### src/rtl/wbm_spi_tx_if.sv
// Byte handshake between the Wishbone-side logic and the SPI transmit path.
// The master supplies bytes; the slave (wbm_spi_tx) reports loads and underruns.
interface wbm_spi_tx_if;
  logic [7:0] tx_data;
  logic       tx_valid;
  logic       tx_ready;
  logic       tx_load;
  logic       underrun;

  modport master (
    output tx_data,
    output tx_valid,
    input  tx_ready,
    input  tx_load,
    input  underrun
  );

  modport slave (
    input  tx_data,
    input  tx_valid,
    output tx_ready,
    output tx_load,
    output underrun
  );
endinterface

### src/rtl/wbm_spi_tx.sv
// SPI mode-0 slave transmitter, MSB first, oversampled in the clk domain.
// A one-byte holding register feeds the shift register; IDLE_BYTE fills underruns.
module wbm_spi_tx #(
  parameter logic [7:0] IDLE_BYTE = 8'h00
) (
  input  logic         clk,
  input  logic         rst,
  input  logic         spi_sck,
  input  logic         spi_csn,
  output logic         spi_sdo,
  wbm_spi_tx_if.slave  tx
);

  // [0],[1] form the synchronizer, [2] is the previous synchronized value
  logic [2:0] sck_q;
  logic [2:0] csn_q;

  logic       sel_start_d, sel_end_d, sck_fall_d;
  logic       sel_start_q, sel_end_q, sck_fall_q;

  logic [7:0] hold_q, hold_d;
  logic       hold_full_q, hold_full_d;
  logic [7:0] shift_q, shift_d;
  logic [2:0] cnt_q, cnt_d;
  logic       tx_load_q, tx_load_d;
  logic       underrun_q, underrun_d;

  logic       load;
  logic       accept;

  // NOTE: sequential state uses non-blocking assignments so every flop samples
  // pre-edge values; blocking here would collapse the synchronizer chain.
  always_ff @(posedge clk) begin
    if (rst) begin
      sck_q       <= 3'b000;
      csn_q       <= 3'b111;
      sel_start_q <= 1'b0;
      sel_end_q   <= 1'b0;
      sck_fall_q  <= 1'b0;
    end else begin
      sck_q       <= {sck_q[1:0], spi_sck};
      csn_q       <= {csn_q[1:0], spi_csn};
      sel_start_q <= sel_start_d;
      sel_end_q   <= sel_end_d;
      sck_fall_q  <= sck_fall_d;
    end
  end

  assign sel_start_d = csn_q[2] & ~csn_q[1];
  assign sel_end_d   = ~csn_q[2] & csn_q[1];
  assign sck_fall_d  = sck_q[2] & ~sck_q[1] & ~csn_q[1];

  assign load   = sel_start_q | (sck_fall_q & (cnt_q == 3'd7));
  assign accept = tx.tx_valid & ~hold_full_q;

  // NOTE: every signal driven here gets its default first, so no path through
  // the block leaves one unassigned and no latch is inferred.
  always_comb begin
    hold_d      = hold_q;
    hold_full_d = hold_full_q;
    shift_d     = shift_q;
    cnt_d       = cnt_q;
    tx_load_d   = 1'b0;
    underrun_d  = 1'b0;

    if (load) begin
      cnt_d = 3'd0;
      if (hold_full_q) begin
        shift_d     = hold_q;
        hold_full_d = 1'b0;
        tx_load_d   = 1'b1;
      end else begin
        shift_d    = IDLE_BYTE;
        underrun_d = 1'b1;
      end
    end else if (sck_fall_q) begin
      shift_d = {shift_q[6:0], 1'b0};
      cnt_d   = cnt_q + 3'd1;
    end else if (sel_end_q) begin
      cnt_d = 3'd0;
    end

    // A load only consumes a full hold and an accept only fills an empty one,
    // so both can be applied in the same cycle without interfering.
    if (accept) begin
      hold_d      = tx.tx_data;
      hold_full_d = 1'b1;
    end
  end

  always_ff @(posedge clk) begin
    if (rst) begin
      hold_full_q <= 1'b0;
      shift_q     <= IDLE_BYTE;
      cnt_q       <= 3'd0;
      tx_load_q   <= 1'b0;
      underrun_q  <= 1'b0;
    end else begin
      hold_full_q <= hold_full_d;
      shift_q     <= shift_d;
      cnt_q       <= cnt_d;
      tx_load_q   <= tx_load_d;
      underrun_q  <= underrun_d;
    end
  end

  // NOTE: the holding data needs no reset; hold_full qualifies it and is reset.
  always_ff @(posedge clk) begin
    hold_q <= hold_d;
  end

  assign spi_sdo     = shift_q[7];
  assign tx.tx_ready = ~hold_full_q;
  assign tx.tx_load  = tx_load_q;
  assign tx.underrun = underrun_q;

endmodule

### src/flat_wrapper.sv
// flat-port wrapper written by rule: the top's interface ports become plain ports
module wbm_spi_tx_flat 
#(
  parameter logic [7:0] IDLE_BYTE = 8'h00
)
  (clk, rst, spi_sck, spi_csn, spi_sdo, tx_tx_data, tx_tx_valid, tx_tx_ready, tx_tx_load, tx_underrun);
  wbm_spi_tx_if tx_i ();
  input  logic clk;
  input  logic rst;
  input  logic spi_sck;
  input  logic spi_csn;
  output logic spi_sdo;
  input wire logic [$bits(tx_i.tx_data)-1:0] tx_tx_data;
  input wire logic [$bits(tx_i.tx_valid)-1:0] tx_tx_valid;
  output wire logic [$bits(tx_i.tx_ready)-1:0] tx_tx_ready;
  output wire logic [$bits(tx_i.tx_load)-1:0] tx_tx_load;
  output wire logic [$bits(tx_i.underrun)-1:0] tx_underrun;
  assign tx_i.tx_data = tx_tx_data;
  assign tx_i.tx_valid = tx_tx_valid;
  assign tx_tx_ready = tx_i.tx_ready;
  assign tx_tx_load = tx_i.tx_load;
  assign tx_underrun = tx_i.underrun;
  wbm_spi_tx #(.IDLE_BYTE(IDLE_BYTE)) u_core (.clk(clk), .rst(rst), .spi_sck(spi_sck), .spi_csn(spi_csn), .spi_sdo(spi_sdo), .tx(tx_i));
endmodule
### config.mk
export PLATFORM = ihp-sg13g2
export DESIGN_NAME = wbm_spi_tx_flat
export DESIGN_NICKNAME = d
export VERILOG_FILES = /design/src/rtl/wbm_spi_tx_if.sv /design/src/rtl/wbm_spi_tx.sv /design/src/flat_wrapper.sv
export SDC_FILE = /design/constraint.sdc
export NUM_CORES = 1
export LEC_CHECK = 0
export BUFFER_PORTS_ARGS = -buffer_cell sg13g2_buf_4
export CORE_MARGIN = 20
export CORE_UTILIZATION = 30
export CTS_BUF_LIST = sg13g2_buf_2 sg13g2_buf_4 sg13g2_buf_8
export CTS_CLUSTER_SIZE = 6
export DETAILED_ROUTE_END_ITERATION = 7
export PLACE_DENSITY_LB_ADDON = 0.08
export SYNTH_ARGS = -nofsm -noshare
export SYNTH_HDL_FRONTEND = slang
export SYNTH_SLANG_ARGS = --single-unit
### constraint.sdc
create_clock -name clk -period 2.3 [get_ports clk]
set_input_delay 0.345 -clock clk [delete_from_list [all_inputs] [get_ports clk]]
set_output_delay 0.345 -clock clk [all_outputs]
set_load 0.01 [all_outputs]
==> metrics.md <==
| Metric | Value |
|---|---|
| Sw frac | 14.6% |
| Via density | 4.97 |
| Row cnt | 22 |
| Hold Path Class | flip-flop to flip-flop |
| Number of nets in the layout | 186 |
| Critical Path RT | 1.96 ns |
| # hold bufs at CTS | 0 |
| R2R cell count | 4 |
| Core area | 7420 sq um |
| Yosys top cell by area | dfrbpq_1 |
| Post_cts resized | 0 |
| PortBufs | 16 |
| Setup slack, reg-to-reg | 1.32 ns |
| Well Taps | 0 |
| Synth Cell Area | 2400 sq um |
| DIE AREA | 16800 sq um |
| Pin slew with the least headroom to its limit | 0.325 ns |
| Pwr dens | 371 nW/um^2 |
| Max-fanout violation count | 0 |
| Clock Power Share | 24.5% |
| Wirelength per Cell | 20.1 um |
| Fin. Hold Viols | 0 |
| Post-DP Area | 2820 sq um |
| Final worst path period share | 43.6% |
| Finished Core Util | 39.8% |
| Area delta synth->final | 22.9% |
| RR Endpoint | u_core.shift_q[0]$_SDFFE_PP0P_ |
| FMAX | 998 MHz |
| Syn_area_per_cell | 20.7 sq um |
| Final instance area | 2950 sq um |
| CTS tree | done |
| H-tree depth | 3 |
| Vias in the first global route | 938 |
| P_leak | 292 nW |
| Post-Synthesis Cells | 116 |
| Share of cells above drive strength 1 | 16.3% |
| Grt ovf | 0 |
| Rel. slew slack | 87.0% |
| Worst path arrival time | 0.66 ns |
| Yosys top cell area share | 63.2% |
| Die Wd | 130 um |
| Status | finished clean |
| CP Capture Type | output pin |
| Drt pass-1 iters | 4 |
| Drc violations | 0 |
| ANT nets after route | 0 |
| GR Util All Layers | 3.39% |
| Final HPWL DP | 2.58 mm |
| Setup CP Type | flip-flop to output pin |
| Gate power share | 5.3% |
| Starting density of the core | 32.4% |
| Final WL | 3.46 mm |
| Clock transition at the registers of the reported paths | 0.04 ns |
| # diodes | 0 |
| Largest net degree at the start of global routing | 9 |
| Synth warn | 1 |
| Unrepaired setup endpoints after global routing | no |
| Via count | 855 |
| First-pass GRT wire length | 5.60 mm |
| Max VDD drop | 1.75 mV |
| Setup bufs post-CTS | 0 |
| Int Pwr | 936 uW |
| Critical path endpoint | tx_tx_ready |
| Initial antenna violation count | 0 |
| CP max FO | 8 |
| Post-synthesis sequential area ratio | 63.2% |
| FF-to-FF Start | u_core.cnt_q[0]$_SDFFE_PP0P_ |
| Max-cap viol count | 0 |
| Net switching power | 161 uW |
| Startpoint type of the worst setup path | flip-flop |
| 1st-iter DRT viols | 22 |
| Synthesis-stage register bit count | 31 |
| Final Wtd Congestion | 0.485 |
| Root buffer cell | buf_4 |
| CTS buffer count | 9 |
| Clk sinks | 31 |
| Fin. max-slew vios | 0 |
| Top cells by area, synth | dfrbpq_1, mux2_1, a221oi_1 |
| Final setup viols | 0 |
| Worst-case clock skew | 0.00293 ns |
| Post-layout min period | 1.00 ns |
| Netlist cell types | 24 |
| Chip Height | 130 um |
| Sequential group share of total power | 70.2% |
| Clock latency reported for the late side of the worst-skew pair | 0.22 ns |
| I/O pins | 17 |
| Setup tns final | 0 ns |
| CP startpoint | u_core.hold_full_q$_SDFFE_PP0P_ |
| Maximum root-to-sink buffer count | 2 |
stage by stage:
stage                     std cells  hold WS, ns  power, mW  setup slack, ns
after floorplan                 146        0.228      0.813             1.45
after global placement          162        0.237      0.835             1.20
after detailed placement        162        0.236      0.837             1.17
after CTS                       172        0.243       1.11             1.26
after global routing            172        0.248       1.14             1.22
final                           172        0.243       1.10             1.30
flip-flops by register name, indices dropped and copies added, names as in the netlist, 3 cells and up:
signal          flops
u_core.sck_q        3
u_core.csn_q        3
u_core.hold_q       8
u_core.cnt_q        3
u_core.shift_q      8
synthesized netlist by cell type, drive strengths merged:
cell / count
nor2: 2
nor4: 1
inv: 11
buf: 6
a221oi: 7
nand4: 1
and3: 2
and2: 1
mux2: 10
a21o: 1
tiehi: 1
nor2b: 7
or2: 3
nor3: 7
dfrbpq: 31
a21oi: 5
o21ai: 8
nand2b: 2
nand2: 10
logic make-up after synthesis:
logic type | Yosys count | synth area share, %
buffers and inverters | 17 | 5.81
muxes | 10 | 7.62
other | 1 | 0.302
DFF | 31 | 63.2
and+or+nand+nor | 36 | 13.4
AOI/OAI and AO/OA | 21 | 9.66
worst max-delay path: stages, from the launching register on:
cell      delay [ns]
dfrbpq_1        0.27
inv_1           0.08
buf_4           0.09
area by class of cell:
class | count | area (sq um)
Clock inverter | 1 | 5.44
Inverter | 11 | 59.9
Fill cell | 457 | 4470
Tie cell | 31 | 225
Clock buffer | 9 | 131
Multi-Input combinational cell | 67 | 738
Timing Repair Buffer | 22 | 276
Sequential cell | 31 | 1520
power groups by stage:
stage | clock [mW] | combinational (mW) | sequential (mW)
CTS | 0.282 | 0.0579 | 0.771
global route | 0.303 | 0.0653 | 0.774
floorplan | 0 | 0.0395 | 0.773
detailed placement | 0 | 0.0579 | 0.779
finish | 0.269 | 0.0576 | 0.770
global placement | 0 | 0.0569 | 0.778
routing by layer:
metal / part of all wire (%) / wire [um] / track usage, % / vias up
Metal5: 0 / 0 / 0 / -
Metal4: 0 / 0 / 0 / 0
Metal3: 49 / 1700 / 5.52 / 0
Metal2: 51 / 1760 / 8.39 / 348
Metal1: - / - / - / 507
placed cells by master (no fill, tap or decap), drive strengths merged:
master	count
a21oi	5
and3	2
tiehi	31
dfrbpq	31
mux2	10
a21o	1
nor2b	7
nor2	2
or2	3
and2	1
nand2b	2
inv	12
nand4	1
buf	31
a221oi	7
o21ai	8
nand2	10
nor4	1
nor3	7
how the worst min path moves through the flow:
stage | end | cells after the start | slack (ns) | start
after global routing | u_core.sel_end_q$_SDFF_PP0_ | 1 | 0.25 | u_core.csn_q[2]$_SDFF_PP1_
after floorplan | u_core.sel_end_q$_SDFF_PP0_ | 1 | 0.23 | u_core.csn_q[2]$_SDFF_PP1_
after CTS | u_core.sel_end_q$_SDFF_PP0_ | 1 | 0.24 | u_core.csn_q[2]$_SDFF_PP1_
final | u_core.sel_end_q$_SDFF_PP0_ | 1 | 0.24 | u_core.csn_q[2]$_SDFF_PP1_
after detailed placement | u_core.sel_end_q$_SDFF_PP0_ | 1 | 0.24 | u_core.csn_q[2]$_SDFF_PP1_
after global placement | u_core.sel_end_q$_SDFF_PP0_ | 1 | 0.24 | u_core.csn_q[2]$_SDFF_PP1_
(Power assumes the default switching activity.)
